`config.mk`:
```
export PLATFORM = ihp-sg13g2
export DESIGN_NAME = pgm_rom_arbiter_flat
export DESIGN_NICKNAME = d
export VERILOG_FILES = /design/src/rtl/pgm_rom_pkg.sv /design/src/rtl/pgm_rom_arbiter_if.sv /design/src/rtl/pgm_wr_fifo.sv /design/src/rtl/pgm_rom_arbiter.sv /design/src/flat_wrapper.sv
export SDC_FILE = /design/constraint.sdc
export NUM_CORES = 1
export LEC_CHECK = 0
export BUFFER_PORTS_ARGS = -buffer_cell sg13g2_buf_2
export CELL_PAD_IN_SITES_DETAIL_PLACEMENT = 2
export CELL_PAD_IN_SITES_GLOBAL_PLACEMENT = 2
export CORE_MARGIN = 22
export CORE_UTILIZATION = 35
export DETAILED_ROUTE_END_ITERATION = 16
export HOLD_SLACK_MARGIN = 0.02
export PLACE_DENSITY = 0.74
export RECOVER_POWER = 25
export SYNTH_ARGS = -nofsm -noshare
export SYNTH_HDL_FRONTEND = slang
export SYNTH_SLANG_ARGS = --single-unit
```
`constraint.sdc`:
```
create_clock -name clk_74a -period 1.1 [get_ports clk_74a]
set_input_delay 0.055 -clock clk_74a [delete_from_list [all_inputs] [get_ports clk_74a]]
set_output_delay 0.055 -clock clk_74a [all_outputs]
set_load 0.1 [all_outputs]
```
`src/rtl/pgm_rom_pkg.sv`:
```
// rtl/pgm_rom_pkg.sv - shared widths, sequencing states and loader word type for the program ROM arbiter
package pgm_rom_pkg;
  localparam int ADDR_W = 14;
  localparam int DATA_W = 16;

  typedef enum logic [1:0] {
    ST_LOAD  = 2'd0,
    ST_DRAIN = 2'd1,
    ST_RUN   = 2'd2
  } arb_state_t;

  typedef struct packed {
    logic [ADDR_W-1:0] addr;
    logic [DATA_W-1:0] data;
  } ld_word_t;
endpackage

```
`src/rtl/pgm_rom_arbiter_if.sv`:
```
// rtl/pgm_rom_arbiter_if.sv - loader, CPU fetch and ROM port bundle of the program ROM arbiter
interface pgm_rom_arbiter_if;
  import pgm_rom_pkg::*;

  logic              ld_valid;
  logic              ld_ready;
  logic [ADDR_W-1:0] ld_addr;
  logic [DATA_W-1:0] ld_data;
  logic              ld_start;
  logic              ld_done;
  logic              cpu_req;
  logic [ADDR_W-1:0] cpu_addr;
  logic              cpu_gnt;
  logic              cpu_valid;
  logic [DATA_W-1:0] cpu_data;
  logic              mem_en;
  logic              mem_we;
  logic [ADDR_W-1:0] mem_addr;
  logic [DATA_W-1:0] mem_wdata;
  logic [DATA_W-1:0] mem_rdata;

  modport master (
    output ld_valid, ld_addr, ld_data, ld_start, ld_done, cpu_req, cpu_addr, mem_rdata,
    input  ld_ready, cpu_gnt, cpu_valid, cpu_data, mem_en, mem_we, mem_addr, mem_wdata
  );

  modport slave (
    input  ld_valid, ld_addr, ld_data, ld_start, ld_done, cpu_req, cpu_addr, mem_rdata,
    output ld_ready, cpu_gnt, cpu_valid, cpu_data, mem_en, mem_we, mem_addr, mem_wdata
  );
endinterface

```
`src/rtl/pgm_wr_fifo.sv`:
```
// rtl/pgm_wr_fifo.sv - count-based synchronous FIFO buffering loader words ahead of ROM writes
module pgm_wr_fifo
  import pgm_rom_pkg::*;
#(
  parameter int DEPTH = 4
) (
  input  logic     clk,
  input  logic     rst_n,
  input  logic     flush,
  input  logic     push,
  input  ld_word_t push_word,
  input  logic     pop,
  output ld_word_t head_word,
  output logic     full,
  output logic     empty
);
  localparam int PTR_W = $clog2(DEPTH);
  localparam int CNT_W = PTR_W + 1;

  logic [PTR_W-1:0] wr_ptr;
  logic [PTR_W-1:0] rd_ptr;
  logic [CNT_W-1:0] count;
  ld_word_t         mem [DEPTH];
  logic             push_ok;
  logic             pop_ok;

  assign full      = (count == CNT_W'(DEPTH));
  assign empty     = (count == '0);
  assign pop_ok    = pop && !empty;
  // a push into a full buffer is still taken when the head leaves in the same cycle
  assign push_ok   = push && (!full || pop_ok);
  assign head_word = mem[rd_ptr];

  always_ff @(posedge clk or negedge rst_n) begin
    if (!rst_n) begin
      wr_ptr <= '0;
      rd_ptr <= '0;
      count  <= '0;
    end else if (flush) begin
      wr_ptr <= '0;
      rd_ptr <= '0;
      count  <= '0;
    end else begin
      if (push_ok) wr_ptr <= wr_ptr + PTR_W'(1);
      if (pop_ok)  rd_ptr <= rd_ptr + PTR_W'(1);
      case ({push_ok, pop_ok})
        2'b10:   count <= count + CNT_W'(1);
        2'b01:   count <= count - CNT_W'(1);
        default: count <= count;
      endcase
    end
  end

  always_ff @(posedge clk) begin
    if (push_ok && !flush) mem[wr_ptr] <= push_word;
  end
endmodule

```
`src/rtl/pgm_rom_arbiter.sv`:
```
// rtl/pgm_rom_arbiter.sv - program ROM arbiter: buffered loader writes, LOAD/DRAIN/RUN sequencing, CPU fetch grants
// Define PGM_ROM_CHECKSUM_EN to add ld_checksum, the running sum of words accepted since ld_start/reset.
module pgm_rom_arbiter
  import pgm_rom_pkg::*;
#(
  parameter int LD_FIFO_DEPTH = 4,
  parameter int STARVE_LIMIT  = 8
) (
  input  logic               clk_74a,
  input  logic               reset_n,
  pgm_rom_arbiter_if.slave   arb,
  output logic               cpu_rst_n
`ifdef PGM_ROM_CHECKSUM_EN
  ,
  output logic [DATA_W-1:0]  ld_checksum
`endif
);
  localparam int CNT_W = $clog2(STARVE_LIMIT + 1);

  arb_state_t       state_q;
  ld_word_t         push_word;
  ld_word_t         head_word;
  logic             fifo_full;
  logic             fifo_empty;
  logic             ld_accept;
  logic             cpu_grant;
  logic             wr_issue;
  logic             starve_hit;
  logic             cpu_valid_q;
  logic [CNT_W-1:0] starve_cnt;

  assign push_word = {arb.ld_addr, arb.ld_data};
  assign ld_accept = arb.ld_valid && !fifo_full;

  pgm_wr_fifo #(.DEPTH(LD_FIFO_DEPTH)) u_wr_fifo (
    .clk       (clk_74a),
    .rst_n     (reset_n),
    .flush     (arb.ld_start),
    .push      (ld_accept),
    .push_word (push_word),
    .pop       (wr_issue),
    .head_word (head_word),
    .full      (fifo_full),
    .empty     (fifo_empty)
  );

  assign starve_hit = fifo_full && (starve_cnt == CNT_W'(STARVE_LIMIT));

  // ld_start silences the ROM port for its cycle; the buffer is being discarded anyway
  always_comb begin
    cpu_grant = 1'b0;
    wr_issue  = 1'b0;
    if (!arb.ld_start) begin
      if (state_q == ST_RUN && arb.cpu_req && !starve_hit) cpu_grant = 1'b1;
      else                                                 wr_issue  = !fifo_empty;
    end
  end

  assign arb.ld_ready  = !fifo_full;
  assign arb.cpu_gnt   = cpu_grant;
  assign arb.mem_en    = cpu_grant || wr_issue;
  assign arb.mem_we    = wr_issue;
  assign arb.mem_addr  = cpu_grant ? arb.cpu_addr : (wr_issue ? head_word.addr : '0);
  assign arb.mem_wdata = wr_issue ? head_word.data : '0;
  assign arb.cpu_valid = cpu_valid_q;
  assign arb.cpu_data  = cpu_valid_q ? arb.mem_rdata : '0;
  assign cpu_rst_n     = (state_q == ST_RUN);

  always_ff @(posedge clk_74a or negedge reset_n) begin
    if (!reset_n) begin
      state_q     <= ST_LOAD;
      starve_cnt  <= '0;
      cpu_valid_q <= 1'b0;
    end else begin
      cpu_valid_q <= cpu_grant;
      // only back-to-back grants against a full buffer count toward starvation
      starve_cnt  <= (cpu_grant && fifo_full) ? starve_cnt + CNT_W'(1) : '0;
      if (arb.ld_start) begin
        state_q <= ST_LOAD;
      end else begin
        case (state_q)
          ST_LOAD:  if (arb.ld_done) state_q <= ST_DRAIN;
          ST_DRAIN: if (fifo_empty)  state_q <= ST_RUN;
          default:  state_q <= state_q;
        endcase
      end
    end
  end

`ifdef PGM_ROM_CHECKSUM_EN
  always_ff @(posedge clk_74a or negedge reset_n) begin
    if (!reset_n)          ld_checksum <= '0;
    else if (arb.ld_start) ld_checksum <= '0;
    else if (ld_accept)    ld_checksum <= ld_checksum + arb.ld_data;
  end
`endif
endmodule

```
`src/flat_wrapper.sv`:
```
// flat-port wrapper written by rule: the top's interface ports become plain ports
module pgm_rom_arbiter_flat import pgm_rom_pkg::*;
#(
  parameter int LD_FIFO_DEPTH = 4,
  parameter int STARVE_LIMIT  = 8
)
  (clk_74a, reset_n, cpu_rst_n, arb_ld_valid, arb_ld_addr, arb_ld_data, arb_ld_start, arb_ld_done, arb_cpu_req, arb_cpu_addr, arb_mem_rdata, arb_ld_ready, arb_cpu_gnt, arb_cpu_valid, arb_cpu_data, arb_mem_en, arb_mem_we, arb_mem_addr, arb_mem_wdata);
  pgm_rom_arbiter_if arb_i ();
  input  logic clk_74a;
  input  logic reset_n;
  output logic cpu_rst_n;
  input wire logic [$bits(arb_i.ld_valid)-1:0] arb_ld_valid;
  input wire logic [$bits(arb_i.ld_addr)-1:0] arb_ld_addr;
  input wire logic [$bits(arb_i.ld_data)-1:0] arb_ld_data;
  input wire logic [$bits(arb_i.ld_start)-1:0] arb_ld_start;
  input wire logic [$bits(arb_i.ld_done)-1:0] arb_ld_done;
  input wire logic [$bits(arb_i.cpu_req)-1:0] arb_cpu_req;
  input wire logic [$bits(arb_i.cpu_addr)-1:0] arb_cpu_addr;
  input wire logic [$bits(arb_i.mem_rdata)-1:0] arb_mem_rdata;
  output wire logic [$bits(arb_i.ld_ready)-1:0] arb_ld_ready;
  output wire logic [$bits(arb_i.cpu_gnt)-1:0] arb_cpu_gnt;
  output wire logic [$bits(arb_i.cpu_valid)-1:0] arb_cpu_valid;
  output wire logic [$bits(arb_i.cpu_data)-1:0] arb_cpu_data;
  output wire logic [$bits(arb_i.mem_en)-1:0] arb_mem_en;
  output wire logic [$bits(arb_i.mem_we)-1:0] arb_mem_we;
  output wire logic [$bits(arb_i.mem_addr)-1:0] arb_mem_addr;
  output wire logic [$bits(arb_i.mem_wdata)-1:0] arb_mem_wdata;
  assign arb_i.ld_valid = arb_ld_valid;
  assign arb_i.ld_addr = arb_ld_addr;
  assign arb_i.ld_data = arb_ld_data;
  assign arb_i.ld_start = arb_ld_start;
  assign arb_i.ld_done = arb_ld_done;
  assign arb_i.cpu_req = arb_cpu_req;
  assign arb_i.cpu_addr = arb_cpu_addr;
  assign arb_i.mem_rdata = arb_mem_rdata;
  assign arb_ld_ready = arb_i.ld_ready;
  assign arb_cpu_gnt = arb_i.cpu_gnt;
  assign arb_cpu_valid = arb_i.cpu_valid;
  assign arb_cpu_data = arb_i.cpu_data;
  assign arb_mem_en = arb_i.mem_en;
  assign arb_mem_we = arb_i.mem_we;
  assign arb_mem_addr = arb_i.mem_addr;
  assign arb_mem_wdata = arb_i.mem_wdata;
  pgm_rom_arbiter #(.LD_FIFO_DEPTH(LD_FIFO_DEPTH), .STARVE_LIMIT(STARVE_LIMIT)) u_core (.clk_74a(clk_74a), .reset_n(reset_n), .arb(arb_i), .cpu_rst_n(cpu_rst_n));
endmodule
```
`ihp-sg13g2_excerpts/config.mk`:
```
# Some lines of ihp-sg13g2/config.mk
# A value set with ?= is a default, which the design's own settings replace.
export DONT_USE_CELLS += \
sg13g2_lgcp_1 \
sg13g2_sighold \
sg13g2_slgcp_1 \
sg13g2_dfrbp_2
export MIN_ROUTING_LAYER    ?= Metal2
export MAX_ROUTING_LAYER    ?= Metal5
```
`ihp-sg13g2_excerpts/tech.lef`:
```
# Some lines of ihp-sg13g2/lef/sg13g2_tech.lef
LAYER Metal1
  TYPE ROUTING ;
  DIRECTION HORIZONTAL ;
  PITCH 0.42 ;
  WIDTH 0.16 ;
END Metal1
LAYER Metal2
  TYPE ROUTING ;
  DIRECTION VERTICAL ;
  PITCH 0.48 ;
  WIDTH 0.20 ;
END Metal2
LAYER Metal3
  TYPE ROUTING ;
  DIRECTION HORIZONTAL ;
  PITCH 0.42 ;
  WIDTH 0.20 ;
END Metal3
LAYER Metal4
  TYPE ROUTING ;
  DIRECTION VERTICAL ;
  PITCH 0.48 ;
  WIDTH 0.20 ;
END Metal4
LAYER Metal5
  TYPE ROUTING ;
  DIRECTION HORIZONTAL ;
  PITCH 0.42 ;
  WIDTH 0.20 ;
END Metal5
# Some lines of ihp-sg13g2/lef/sg13g2_stdcell.lef
SITE CoreSite
  CLASS CORE ;
  SIZE 0.48 BY 3.78 ;
END CoreSite
```
`ihp-sg13g2_excerpts/setRC.tcl`:
```
# Some lines of ihp-sg13g2/setRC.tcl
# Resistance in kohm and capacitance in pF, per um of wire. Final timing uses extracted values instead.
set_layer_rc -layer Metal2 -resistance 2.53519E-03 -capacitance 1.69121E-04
set_layer_rc -layer Metal3 -resistance 1.54329E-03 -capacitance 1.82832E-04
set_layer_rc -layer Metal4 -resistance 6.31424E-04 -capacitance 1.66454E-04
set_layer_rc -layer Metal5 -resistance 6.84051E-04 -capacitance 8.57431E-05
set_wire_rc -signal -resistance 2.07259E-03 -capacitance 1.73072E-04
set_wire_rc -clock -resistance 2.48603E-03 -capacitance 1.44812E-04
```
`ihp-sg13g2_excerpts/cells.lib`:
```
/* Excerpt of the cell library that the flow read, with its values unchanged. Cells: for some kinds
   of gate, the type with the most instances after synthesis of the first run. It also covers part
   of the worst setup path after synthesis of the first run. Some of that path's arcs have their
   delay table, in full. Other cells, attributes and tables are omitted. */
/* ihp-sg13g2/lib/sg13g2_stdcell_typ_1p20V_25C.lib */
library (sg13g2_stdcell_typ_1p20V_25C) {
  delay_model : table_lookup;
  capacitive_load_unit (1,pf);
  leakage_power_unit : "1pW";
  time_unit : "1ns";
  voltage_unit : "1V";
  nom_temperature : 25;
  nom_voltage : 1.2;
  operating_conditions (sg13g2_stdcell_typ_1p20V_25C) {
    process : 1;
    temperature : 25;
    voltage : 1.2;
  }
  lu_table_template (TIMING_DELAY_7x7ds1) {
    variable_1 : input_net_transition;
    variable_2 : total_output_net_capacitance;
  }
  cell (sg13g2_and3_1) {
    area : 12.7008;
    pin (X) {
      direction : "output";
      function : "(A*B*C)";
      timing () {
        related_pin : "A";
        timing_sense : positive_unate;
        timing_type : combinational;
        cell_rise (TIMING_DELAY_7x7ds1) {
          index_1 ("0.0186, 0.0966, 0.174, 0.3294, 0.6408, 1.263, 2.5074");
          index_2 ("0.001, 0.0234, 0.039, 0.0648, 0.108, 0.18, 0.3");
          values ( \
            "0.0899004, 0.165508, 0.209471, 0.281288, 0.400776, 0.599982, 0.93139", \
            "0.1217, 0.197818, 0.242069, 0.313883, 0.43344, 0.632438, 0.963896", \
            "0.144849, 0.222502, 0.266775, 0.338806, 0.458543, 0.657591, 0.989024", \
            "0.178454, 0.258423, 0.302779, 0.374426, 0.494357, 0.693771, 1.02473", \
            "0.226037, 0.313478, 0.357944, 0.429448, 0.548757, 0.747438, 1.07902", \
            "0.290366, 0.391842, 0.437284, 0.509197, 0.628273, 0.826591, 1.15729", \
            "0.379862, 0.503933, 0.553789, 0.627627, 0.746553, 0.945485, 1.27672" \
          );
        }
      }
    }
    pin (A) {
      direction : "input";
      capacitance : 0.00253572;
    }
    pin (B) {
      direction : "input";
      capacitance : 0.00251441;
    }
    pin (C) {
      direction : "input";
      capacitance : 0.00252248;
    }
  }
  cell (sg13g2_dfrbpq_1) {
    area : 48.9888;
    cell_leakage_power : 510.516;
    pin (Q) {
      direction : "output";
      function : "IQ";
    }
    pin (CLK) {
      direction : "input";
      capacitance : 0.00276968;
    }
    pin (D) {
      direction : "input";
      capacitance : 0.00141962;
    }
    pin (RESET_B) {
      direction : "input";
      capacitance : 0.00508666;
    }
    ff (IQ,IQN) {
      clear : "RESET_B'";
      clocked_on : "CLK";
      next_state : "D";
    }
  }
  cell (sg13g2_mux2_1) {
    area : 18.144;
    cell_leakage_power : 246.339;
    pin (X) {
      direction : "output";
      function : "(!S*A0)+(S*A1)";
    }
    pin (A0) {
      direction : "input";
      capacitance : 0.00278055;
    }
    pin (A1) {
      direction : "input";
      capacitance : 0.00288461;
    }
    pin (S) {
      direction : "input";
      capacitance : 0.00505031;
    }
  }
  cell (sg13g2_nand3_1) {
    area : 9.072;
    cell_leakage_power : 87.1848;
    pin (Y) {
      direction : "output";
      function : "!(A*B*C)";
    }
    pin (A) {
      direction : "input";
      capacitance : 0.00287977;
    }
    pin (B) {
      direction : "input";
      capacitance : 0.00300949;
    }
    pin (C) {
      direction : "input";
      capacitance : 0.00297917;
    }
  }
  cell (sg13g2_nor2b_1) {
    area : 9.072;
    cell_leakage_power : 130.258;
    pin (Y) {
      direction : "output";
      function : "!(A+!B_N)";
    }
    pin (A) {
      direction : "input";
      capacitance : 0.00292348;
    }
    pin (B_N) {
      direction : "input";
      capacitance : 0.00226593;
    }
  }
  cell (sg13g2_o21ai_1) {
    area : 9.072;
    cell_leakage_power : 126.64;
    pin (Y) {
      direction : "output";
      function : "!((A1+A2)*B1)";
      timing () {
        related_pin : "A1";
        timing_sense : negative_unate;
        timing_type : combinational;
        cell_rise (TIMING_DELAY_7x7ds1) {
          index_1 ("0.0186, 0.0966, 0.174, 0.3294, 0.6408, 1.263, 2.5074");
          index_2 ("0.001, 0.0234, 0.039, 0.0648, 0.108, 0.18, 0.3");
          values ( \
            "0.0668415, 0.223627, 0.330984, 0.508018, 0.804765, 1.29807, 2.12143", \
            "0.0953483, 0.256032, 0.363672, 0.540956, 0.837477, 1.33134, 2.15476", \
            "0.113884, 0.283765, 0.391799, 0.569293, 0.86581, 1.36012, 2.18272", \
            "0.14018, 0.334521, 0.447091, 0.626565, 0.923634, 1.41808, 2.24234", \
            "0.177062, 0.419033, 0.545726, 0.737104, 1.04045, 1.5361, 2.35958", \
            "0.230108, 0.545586, 0.69841, 0.92049, 1.25197, 1.76604, 2.59242", \
            "0.311662, 0.729801, 0.929623, 1.20332, 1.59581, 2.17108, 3.04503" \
          );
        }
      }
    }
    pin (A1) {
      direction : "input";
      capacitance : 0.00337155;
    }
    pin (A2) {
      direction : "input";
      capacitance : 0.0033406;
    }
    pin (B1) {
      direction : "input";
      capacitance : 0.00320963;
    }
  }
}
```
* After elaboration in Yosys (flattened, before gate mapping)
Memories as Yosys holds them, arrays and structs flattened.
Cells that the tools add are included.
W data, S select, Z words.
** Word-level totals
- Register bits after elaboration :: 14
- RAM bits :: 120
- Bits of input ports :: 66
- Output and inout port bits :: 52
- Word-level logic and storage cells :: 62
- Memories :: 1
** Operators by class
- Add/sub/neg operators :: 5
- Equal/unequal tests :: 8
- Multiplexer cells :: 21
- Reductions and logical operators :: 21
** Memory list
- u_core.u_wr_fifo.mem :: words 4, width 30, read ports 1, clocked after Yosys merged registers in 0, write ports 1, line pgm_wr_fifo.sv:23 : ld_word_t mem [DEPTH];
** Operators by type and width (count)
- $mux W16 :: 2
- $mux W14 :: 2
- $mux W2 :: 7
- $logic_and A1 B1 Y1 :: 8
- $mux W1 :: 6
- $pmux W3 S2 :: 1
- $reduce_bool A3 Y1 :: 2
- $add A2 B1 Y2 const B :: 2
- $add A4 B1 Y4 const B :: 1
- $eq A2 B1 Y1 const B :: 2
- $eq A2 B2 Y1 const B :: 2
- $eq A4 B4 Y1 const B :: 1
- $logic_not A1 Y1 :: 4
- $mux W4 :: 1
- $pmux W2 S2 :: 1
- $reduce_bool A2 Y1 :: 2
- $add A3 B1 Y3 const B :: 1
- $eq A3 B3 Y1 const B :: 1
- $logic_not A3 Y1 :: 1
- $mux W3 :: 1
- $ne A3 B2 Y1 const B :: 1
- $ne A3 B3 Y1 const B :: 1
- $reduce_and A3 Y1 :: 1
- $sub A3 B1 Y3 const B :: 1
- other kinds (2) :: 3

* Logic depth before layout (Yosys ltp)
Gate-level depths: netlist of the first run.
- Depth after elaboration :: 12
- Depth in mapped cells :: 8
- Mapped depth without buffers :: 4

* Hierarchy
A second synthesis of the first run with hierarchy kept.
** Unflattened totals
- Cells, all modules :: 476
- Area, all modules :: 12120.2 um^2
** Modules (own cells, without submodules)
- pgm_wr_fifo :: times used 1, cells each 357, area each 10601.5 um^2, seq. area each 6221.6 um^2
- pgm_rom_arbiter :: times used 1, cells each 119, area each 1518.6 um^2, seq. area each 342.9 um^2

* Least setup slack after synthesis of the first run
No wires, ideal clock.
- Kind :: register to output
- Start :: register u_core.u_wr_fifo.count[0]
- End :: output port arb_mem_addr[0]
- Arrival time :: 1550 ps
- Path slack :: -505 ps
- Cell stages (with the launch flop) :: 8
- Buffers on the path :: 3
- Cells stage by stage :: dfrbpq_1 > buf_16 > nor2_1 > and3_1 > o21ai_1 > buf_1 > buf_4 > o21ai_1
** Between the ends
- Longest elaborated chain between the ends :: 8
- Elaborated cells on any way between the ends :: 12
- Those cells by class :: 1 x eq/ne; 6 x mux; 5 x reduce/logical
** Ends and longest elaborated chain
- start: declaration :: line pgm_wr_fifo.sv:22 : logic [CNT_W-1:0] count;
- start signal: assignment :: line pgm_wr_fifo.sv:47 : 2'b10: count <= count + CNT_W'(1);
- start signal: assignment :: line pgm_wr_fifo.sv:48 : 2'b01: count <= count - CNT_W'(1);
- start signal: assignment :: line pgm_wr_fifo.sv:49 : default: count <= count;
- $eq A3 B3 Y1 :: line pgm_wr_fifo.sv:27 : assign full = (count == CNT_W'(DEPTH));
- $logic_and A1 B1 Y1 :: line pgm_rom_arbiter.sv:47 : assign starve_hit = fifo_full && (starve_cnt == CNT_W'(STARVE_LIMIT));
- $logic_not A1 Y1 :: line pgm_rom_arbiter.sv:54 : if (state_q == ST_RUN && arb.cpu_req && !starve_hit) cpu_grant = 1'b1;
- $logic_and A1 B1 Y1 :: line pgm_rom_arbiter.sv:54
- $mux W1 :: line pgm_rom_arbiter.sv:54
- $mux W1 :: line pgm_rom_arbiter.sv:53 : if (!arb.ld_start) begin
- $mux W14 :: line pgm_rom_arbiter.sv:63 : assign arb.mem_addr = cpu_grant ? arb.cpu_addr : (wr_issue ? head_word.addr : '0);
- $mux W14 (*) :: line pgm_rom_arbiter.sv:63
- end: declaration :: line flat_wrapper.sv:26 : output wire logic [$bits(arb_i.mem_addr)-1:0] arb_mem_addr;
Every way passes the cells marked *; elsewhere a longest branch is shown, timed or not.

* Worst setup path after layout of the first run
- Start :: register u_core.starve_cnt[1]
- End :: output port arb_mem_addr[4]
** Between the ends
- Longest elaborated chain between the ends :: 8
- Elaborated cells on any way between the ends :: 10
- Those cells by class :: 1 x eq/ne; 6 x mux; 3 x reduce/logical
** Ends and longest elaborated chain
- start: declaration :: line pgm_rom_arbiter.sv:30 : logic [CNT_W-1:0] starve_cnt;
- start signal: assignment :: line pgm_rom_arbiter.sv:77 : starve_cnt <= (cpu_grant && fifo_full) ? starve_cnt + CNT_W'(1) : '0;
- $eq A4 B4 Y1 (*) :: line pgm_rom_arbiter.sv:47
- $logic_and A1 B1 Y1 (*) :: line pgm_rom_arbiter.sv:47
- $logic_not A1 Y1 (*) :: line pgm_rom_arbiter.sv:54
- $logic_and A1 B1 Y1 (*) :: line pgm_rom_arbiter.sv:54
- $mux W1 :: line pgm_rom_arbiter.sv:54
- $mux W1 :: line pgm_rom_arbiter.sv:53
- $mux W14 :: line pgm_rom_arbiter.sv:63
- $mux W14 (*) :: line pgm_rom_arbiter.sv:63
Marks and branches as above.

* Cells and area after synthesis of the first run, for the excerpt's cell types
** Cells by type
- dfrbpq_1 :: count 134, area 6564.5 um^2
- mux2_1 :: count 122, area 2213.6 um^2
- o21ai_1 :: count 21, area 190.5 um^2
- nand3_1 :: count 20, area 181.4 um^2
- nor2b_1 :: count 20, area 181.4 um^2
- and3_1 :: count 2, area 25.4 um^2
- other types (28) :: count 159, area 2612.7 um^2
- all cells :: count 478, area 11969.6 um^2

* Cell delays on the worst setup path before layout of the first run
No wires, ideal clock.
** Launch
- Kind :: register to output
- Launch clock arrival :: 0.0000 ns
** Arc by arc
- dfrbpq_1 :: timing arc CLK -> Q, edges rise -> fall, input transition 0.0000 ns, fanout 1, load capacitance 0.0168 pF, cell delay 0.1839 ns, arrival at the output 0.1839 ns
- buf_16 :: timing arc A -> X, edges fall -> fall, input transition 0.0597 ns, fanout 8, load capacitance 0.0257 pF, cell delay 0.0871 ns, arrival at the output 0.2710 ns
- nor2_1 :: timing arc A -> Y, edges fall -> rise, input transition 0.0222 ns, fanout 5, load capacitance 0.0144 pF, cell delay 0.1213 ns, arrival at the output 0.3923 ns
- and3_1 :: timing arc A -> X, edges rise -> rise, input transition 0.1348 ns, fanout 2, load capacitance 0.0071 pF, cell delay 0.1539 ns, arrival at the output 0.5462 ns
- o21ai_1 :: timing arc A2 -> Y, edges rise -> fall, input transition 0.0500 ns, fanout 1, load capacitance 0.0022 pF, cell delay 0.0542 ns, arrival at the output 0.6004 ns
- buf_1 :: timing arc A -> X, edges fall -> fall, input transition 0.0398 ns, fanout 4, load capacitance 0.0129 pF, cell delay 0.0912 ns, arrival at the output 0.6916 ns
- buf_4 :: timing arc A -> X, edges fall -> fall, input transition 0.0497 ns, fanout 10, load capacitance 0.0328 pF, cell delay 0.0995 ns, arrival at the output 0.7911 ns
- o21ai_1 :: timing arc A1 -> Y, edges fall -> rise, input transition 0.0403 ns, fanout 1, load capacitance 0.1000 pF, cell delay 0.7589 ns, arrival at the output 1.5501 ns
** At the end point
- Arrival time :: 1.5501 ns
- Required time :: 1.0450 ns
- Path slack :: -0.5051 ns

==> impl_metrics.toml, run 1 <==
[run_status]
status = "finished, violations left"
violations = "max-fanout violations, negative setup slack"

[power]
clock_power_share = 0.284
powerDensity_mw_per_mm2 = 1140
intPower_mw = 16.6
p_sw_frac = 0.245
p_seq_frac = 0.398
ir_drop_mv = 21.6
p_switching_mw = 5.39
leakage_nw = 1110
p_comb_frac = 0.318
total_power_mw = 22.0

[drt]
drc = 0
routed_wl_um = 32100
drtPass1Iterations = 4
vias = 5038
via_per_inst = 5.64
drtAntennaViolNets = 0
route.metal3.wl_um = 12400
drtIter0Drc = 227
routedWlPerCell_um = 36.0
metal2Wirelength_um = 19100
wl_metal4_um = 609

[cells_and_area]
fin_util = 0.575
num_antenna_cells = 0
area_delta_synth_final_pct = 61.2
mostFrequentLayoutCells = "dfrbpq_1, mux2_1, tiehi"
layout.nets = 953
final_layout_size_suffix_gt1_frac = 0.333
n_fill_cell = 1763
final_common_cell = "dfrbpq_1"

[setup_path]
cp_top_family = "buffers and inverters"
r2r-end = "u_core.u_wr_fifo.mem[2][25]$_DFFE_PP_"
r2r_start = "u_core.u_wr_fifo.count[2]$_DFFE_PN0P_"
path_buf_inv = 4
reg2regPathDepth = 10
slowest_delay_ns = 0.24
cp_slowest_cell = "nand4_1"
cp-start-kind = "flop"
crit_path_max_fanout = 8
worstPathCellList = "nor2_1 -> buf_1 -> nand4_1 -> buf_4 -> buf_16 -> nand3_1 -> o21ai_1 -> buf_16"
cp.required_ns = 1.04
worst_path_most_repeated_cell = "buf_16"
worst_setup_path_end_kind = "primary output"
cp.arrival_ns = 1.59
path_class = "flop to primary output"
r2r_slack_ns = -0.21

[worst_hold_path]
holdCritStartpoint = "arb_ld_valid"
hold-path-endpoint = "u_core.u_wr_fifo.count[1]$_DFFE_PN0P_"
hp-class = "input port to flop"
hold_path_depth = 4

[sta]
maxSlewHeadroom = 0.888
worst_pin_slew_ns = 0.280
finalHoldWorstSlack_ns = 0.0691
hold_violations = 0
setup_ws_ns = -0.547
slew_violations = 0
skew_ns = 0.00781
max_freq_mhz = 607
min_period_ns = 1.65
setup_viol = 155
period_share = 1.50
fin_tns_setup_ns = -34.80
rsz0062_at_grt = "true"
drv_fanout = 1

[synthesis]
syn_area_mm2 = 0.0120
synthCells = 478
seq_area_frac_synth = 0.548
synth_area_per_cell_um2 = 25.0
synth-main-ff-cell = "dfrbpq_1"
yosysWarnings = 1
ys_types = 34
ys_ff_latch = 134

[clocking]
cts_made_buffers = 49
tritoncts = "done"
clockRootBuffer = "buf_8"
clk_path_buf_depth = 3
cts.sinks = 134
clk_pin_slew_ns = 0.03
htree_levels = 5
clk_latency_ns = 0.38

[die]
die_area_mm2 = 0.0524
boundaryPins = 118
die_y_um = 229
nWellTaps = 0
core_mm2 = 0.0335
start_util = 0.357
die_w_um = 229
rows = 48

[placed_design]
detailed_place_hpwl_um = 21200
pre_cts_slack_ns = -0.176
gp_congestion = 0.572
io_buffers = 117

[grt]
grt_overflow = 0
grt_pass1_wl_um = 46100
grt_max_degree = 17
grt_util_all_layers = 0.0798
grt_pass1_vias = 5614
antenna_found_initial = 0

[job]
maxCapViolCount = 0
==> through the flow <==
step           cells  cell area, um^2
3_3_place_gp     776            15900
3_5_place_dp     776            15900
4_1_cts          876            18700
5_1_grt          893            19300
2_1_floorplan    597            13100
6_report         893            19300
==> power groups by stage <==
stage / registers, mW / clock network (mW) / logic [mW]
3_5_place_dp: 8.77 / 0 / 6.20
5_1_grt: 8.85 / 6.51 / 7.33
2_1_floorplan: 8.58 / 0 / 3.89
3_3_place_gp: 8.69 / 0 / 6.11
4_1_cts: 8.74 / 6.24 / 6.70
6_report: 8.75 / 6.23 / 7.00
==> what timing repair did <==
| action | 4_1_cts | 5_1_grt |
|---|---|---|
| setup endpoints to repair | 170 | 178 |
| resized for setup | 75 | 46 |
| setup buffers | 15 | 20 |
| pin swaps | 21 | 9 |
| hold buffers | 35 | 0 |
| hold endpoints to repair | 133 | 0 |
==> final cells by class <==
type	instances	area [um^2]	area share
Clock inverter	6	32.7	0.00169
Multi-Input combinational cell	283	4720	0.245
Sequential cell	134	6570	0.341
Timing Repair Buffer	278	5420	0.281
Clock buffer	51	1520	0.0787
Inverter	21	156	0.00809
Tie cell	120	871	0.0451
==> synth_stat cells (all sizes together) (3+ instances only) <==
library cell / count / share of area
nand3: 20 / 0.015
inv: 21 / 0.012
buf: 39 / 0.053
mux2: 122 / 0.18
nor4: 4 / 0.0055
mux4: 30 / 0.095
nor2b: 20 / 0.015
nand2b: 3 / 0.0023
a21oi: 9 / 0.0068
dfrbpq: 134 / 0.55
and2: 19 / 0.014
nor2: 14 / 0.0088
o21ai: 21 / 0.016
==> worst max-delay path by stage <==
stage / endpoint / slack, ns / from / cells past startpoint
after global routing: arb_mem_addr[4] / -0.65 / u_core.starve_cnt[1]$_DFF_PN0_ / 8
after detailed placement: arb_mem_addr[8] / -0.18 / u_core.u_wr_fifo.count[1]$_DFFE_PN0P_ / 10
after CTS: arb_mem_addr[13] / -0.49 / u_core.u_wr_fifo.count[0]$_DFFE_PN0P_ / 8
after global placement: arb_mem_addr[11] / -0.17 / u_core.u_wr_fifo.count[2]$_DFFE_PN0P_ / 8
final: arb_mem_addr[4] / -0.55 / u_core.starve_cnt[1]$_DFF_PN0_ / 8
after floorplan: arb_mem_addr[0] / -0.41 / u_core.u_wr_fifo.count[1]$_DFFE_PN0P_ / 7
==> registers in the layout (all words and copies together) (netlist names) <==
signal	cells
u_core.u_wr_fifo.mem	120
u_core.starve_cnt	4
u_core.u_wr_fifo.count	3
u_core.state_q	2
u_core.u_wr_fifo.rd_ptr	2
u_core.u_wr_fifo.wr_ptr	2
u_core.arb.cpu_valid	1
==> cell families after synthesis <==
family                    count (synthesis)  share of synthesized area
muxes                                   152                      0.280
buffers and inverters                    60                     0.0649
and+or+nand+nor                          94                     0.0750
DFF                                     134                      0.548
AOI/OAI and AO/OA                        33                     0.0258
other                                     1                   0.000606
xor gates and xnor gates                  4                    0.00485
==> metal layers <==
| layer | global-route usage | up-vias | share of wire |
|---|---|---|---|
| Metal4 | 0.00119 | 0 | 0.019 |
| Metal5 | 0 | - | 0 |
| Metal2 | 0.221 | 2391 | 0.59 |
| Metal1 | - | 2574 | - |
| Metal3 | 0.110 | 73 | 0.39 |
==> worst min-delay path: stages <==
cell     delay, ns
buf_2         0.07
buf_1         0.14
a21oi_1       0.08
nor4_1        0.05
No activity file was read; power rests on OpenSTA's default activity.
==> run 2: changes to the inputs <==
Settings changed: ABC_AREA from default to 1, CORE_UTILIZATION 35 to 33, PLACE_DENSITY 0.74 to 0.79.
==> impl_metrics.toml, run 2 <==
[sta]
slew_violations = 0
worst_pin_slew_ns = 0.300
setup_ws_ns = -0.634
max_freq_mhz = 577
drv_fanout = 1
setup_viol = 165
min_period_ns = 1.73
maxSlewHeadroom = 0.880
hold_violations = 0
rsz0062_at_grt = "true"
skew_ns = 0.00900
period_share = 1.58
finalHoldWorstSlack_ns = 0.0488

[synthesis]
yosysTopAreaCellShare = 0.538
ys_types = 24
yosys-top-cells-count = "o21ai_1, nand2_1, dfrbpq_1"
synth_area_per_cell_um2 = 15.0
synth_area_leaders = "dfrbpq_1, o21ai_1, nand2_1"
synth_top_cell_by_area = "dfrbpq_1"
synthCells = 815
synth_most_common_cell = "o21ai_1"
syn_area_mm2 = 0.0122
ys_ff_latch = 134
seq_area_frac_synth = 0.538
synth-main-ff-cell = "dfrbpq_1"
yosysWarnings = 1

[placed_design]
detailed_place_hpwl_um = 23500
gp_congestion = 0.526
io_buffers = 117
placed_cell_area_mm2 = 0.0163

[drt]
vias = 8002
drc = 0
routed_wl_um = 53300
via_per_inst = 6.32
drtPass1Iterations = 4
drtAntennaViolNets = 0
routedWlPerCell_um = 42.1
drtIter0Drc = 591

[setup_path]
cp-start-kind = "flop"
r2r-end = "u_core.u_wr_fifo.mem[3][16]$_DFFE_PP_"
slowest_delay_ns = 0.22
crit_path_max_fanout = 8
cp.arrival_ns = 1.68
worst_setup_path_end_kind = "primary output"
r2r_slack_ns = -0.51
r2r_start = "u_core.u_wr_fifo.count[2]$_DFFE_PN0P_"
cp_top_family = "buffers and inverters"
path_class = "flop to primary output"
worst_path_most_repeated_cell = "o21ai_1"
path_depth = 8
cp_slowest_cell = "dfrbpq_1"
path_buf_inv = 4
cp.required_ns = 1.04
worstPathCellList = "buf_4 -> buf_4 -> o21ai_1 -> a21oi_1 -> o21ai_1 -> o21ai_1 -> buf_2 -> buf_16"
reg2regPathDepth = 12

[die]
die_y_um = 236
start_util = 0.336
rows = 50
core_mm2 = 0.0363
die_w_um = 236
die_area_mm2 = 0.0558
boundaryPins = 118
nWellTaps = 0

[cells_and_area]
n_fill_cell = 2046
layout.nets = 1328
regArea_mm2 = 0.00658
final_common_cell = "o21ai_1"
mostFrequentLayoutCells = "o21ai_1, dfrbpq_1, tiehi"
stdcell_area_mm2 = 0.0213
largest_reg_flops = 120
top_regs = "u_core.u_wr_fifo.mem x120, u_core.starve_cnt x4, u_core.u_wr_fifo.count x3"
area_delta_synth_final_pct = 75.0
final_layout_size_suffix_gt1_frac = 0.343
num_antenna_cells = 0
regMostFlops = "u_core.u_wr_fifo.mem"
fin_util = 0.588
multi_input_area_mm2 = 0.00474

[clocking]
tritoncts = "done"
clk_pin_slew_ns = 0.03
cts.sinks = 134
clockRootBuffer = "buf_8"
clk_latency_ns = 0.38
clk_path_buf_depth = 3
htree_levels = 5
cts_made_buffers = 49

[worst_hold_path]
hold-path-endpoint = "u_core.state_q[1]$_DFFE_PN0P_"
hold_path_depth = 4
holdCritStartpoint = "arb_ld_start"
hp-class = "input port to flop"

[grt]
grt_max_degree = 17
grt_overflow = 0
grt_util_all_layers = 0.108
grt_pass1_wl_um = 66600
grt_pass1_vias = 8050
antenna_found_initial = 0

[power]
powerDensity_mw_per_mm2 = 1220
leakage_nw = 1160
ir_drop_mv = 26.1
total_power_mw = 26.1

[job]
maxCapViolCount = 0

[run_status]
violations = "max-fanout violations, negative setup slack"
status = "finished, violations left"
## run 2: cell count changes after synthesis, moves of 18 or more
cell      previous run  this run
a21oi_1              9        66
and2_1              19         1
buf_4                6        26
inv_1               20       118
mux2_1             122         0
mux4_1              30         0
nand2_1              2       156
nand2b_1             3        32
nor2b_1             20         0
o21ai_1             21       196
## run 2: worst max-delay path by stage
stage	startpoint	to	slack, ns
final	u_core.u_wr_fifo.rd_ptr[0]$_DFFE_PN0P_	arb_mem_addr[0]	-0.63
after detailed placement	u_core.u_wr_fifo.count[0]$_DFFE_PN0P_	arb_mem_addr[12]	-0.16
after CTS	u_core.starve_cnt[0]$_DFF_PN0_	arb_mem_addr[12]	-0.44
after global routing	u_core.u_wr_fifo.rd_ptr[0]$_DFFE_PN0P_	arb_mem_addr[0]	-0.71
after floorplan	u_core.state_q[1]$_DFFE_PN0P_	arb_mem_addr[10]	-1.15
after global placement	u_core.u_wr_fifo.count[2]$_DFFE_PN0P_	arb_mem_addr[0]	-0.11
## run 2: worst register-to-register path: cells and delay by family, from the launching register on
kind | cells | stage delay (ns)
buf+inv | 7 | 0.60
simple gates | 4 | 0.50
compound gates | 1 | 0.16
flops | 1 | 0.20
## run 2: routing by layer
layer / wire length [um] / track usage / up-vias / share of wire
Metal1: - / - / 3509 / -
Metal3: 19000 / 0.138 / 359 / 0.36
Metal4: 3270 / 0.00597 / 7 / 0.061
Metal5: 68 / 0 / - / 0.0013
Metal2: 30900 / 0.310 / 4127 / 0.58
## run 2: per-stage QoR
step	cells	setup WS [ns]	TNS [ns]
after global routing	1266	-0.711	-73.78
final	1266	-0.634	-60.63
after floorplan	934	-1.15	-28.86
after global placement	1117	-0.106	-2.93
after CTS	1253	-0.443	-33.45
after detailed placement	1117	-0.160	-10.75
## run 2: cells by family after synthesis
group                     synth area share
and+or+nand+nor                      0.154
DFF                                  0.538
buffers and inverters                0.109
xor gates and xnor gates           0.00238
other                             0.000595
AOI/OAI and AO/OA                    0.196
## run 2: layout make-up
cell class,instances,area share
repair buffers,332,0.322
flip-flops and latches,134,0.308
multi-input cells,502,0.222
clock buffers,49,0.0705
tie cells,120,0.0408
inverters,123,0.0352
clock inverters,6,0.00153
## run 2: timing repair
item | CTS | global route
pin swaps | 34 | 34
resized for setup | 176 | 135
endpoints found under the hold margin | 127 | 0
endpoints found under the setup margin | 169 | 180
hold buffers | 33 | 0
setup buffers | 55 | 28
## run 2: where the power goes
part | internal, mW | switching [mW]
clock network | 4.33 | 2.14
registers | 8.85 | 0.916
logic | 4.33 | 5.55
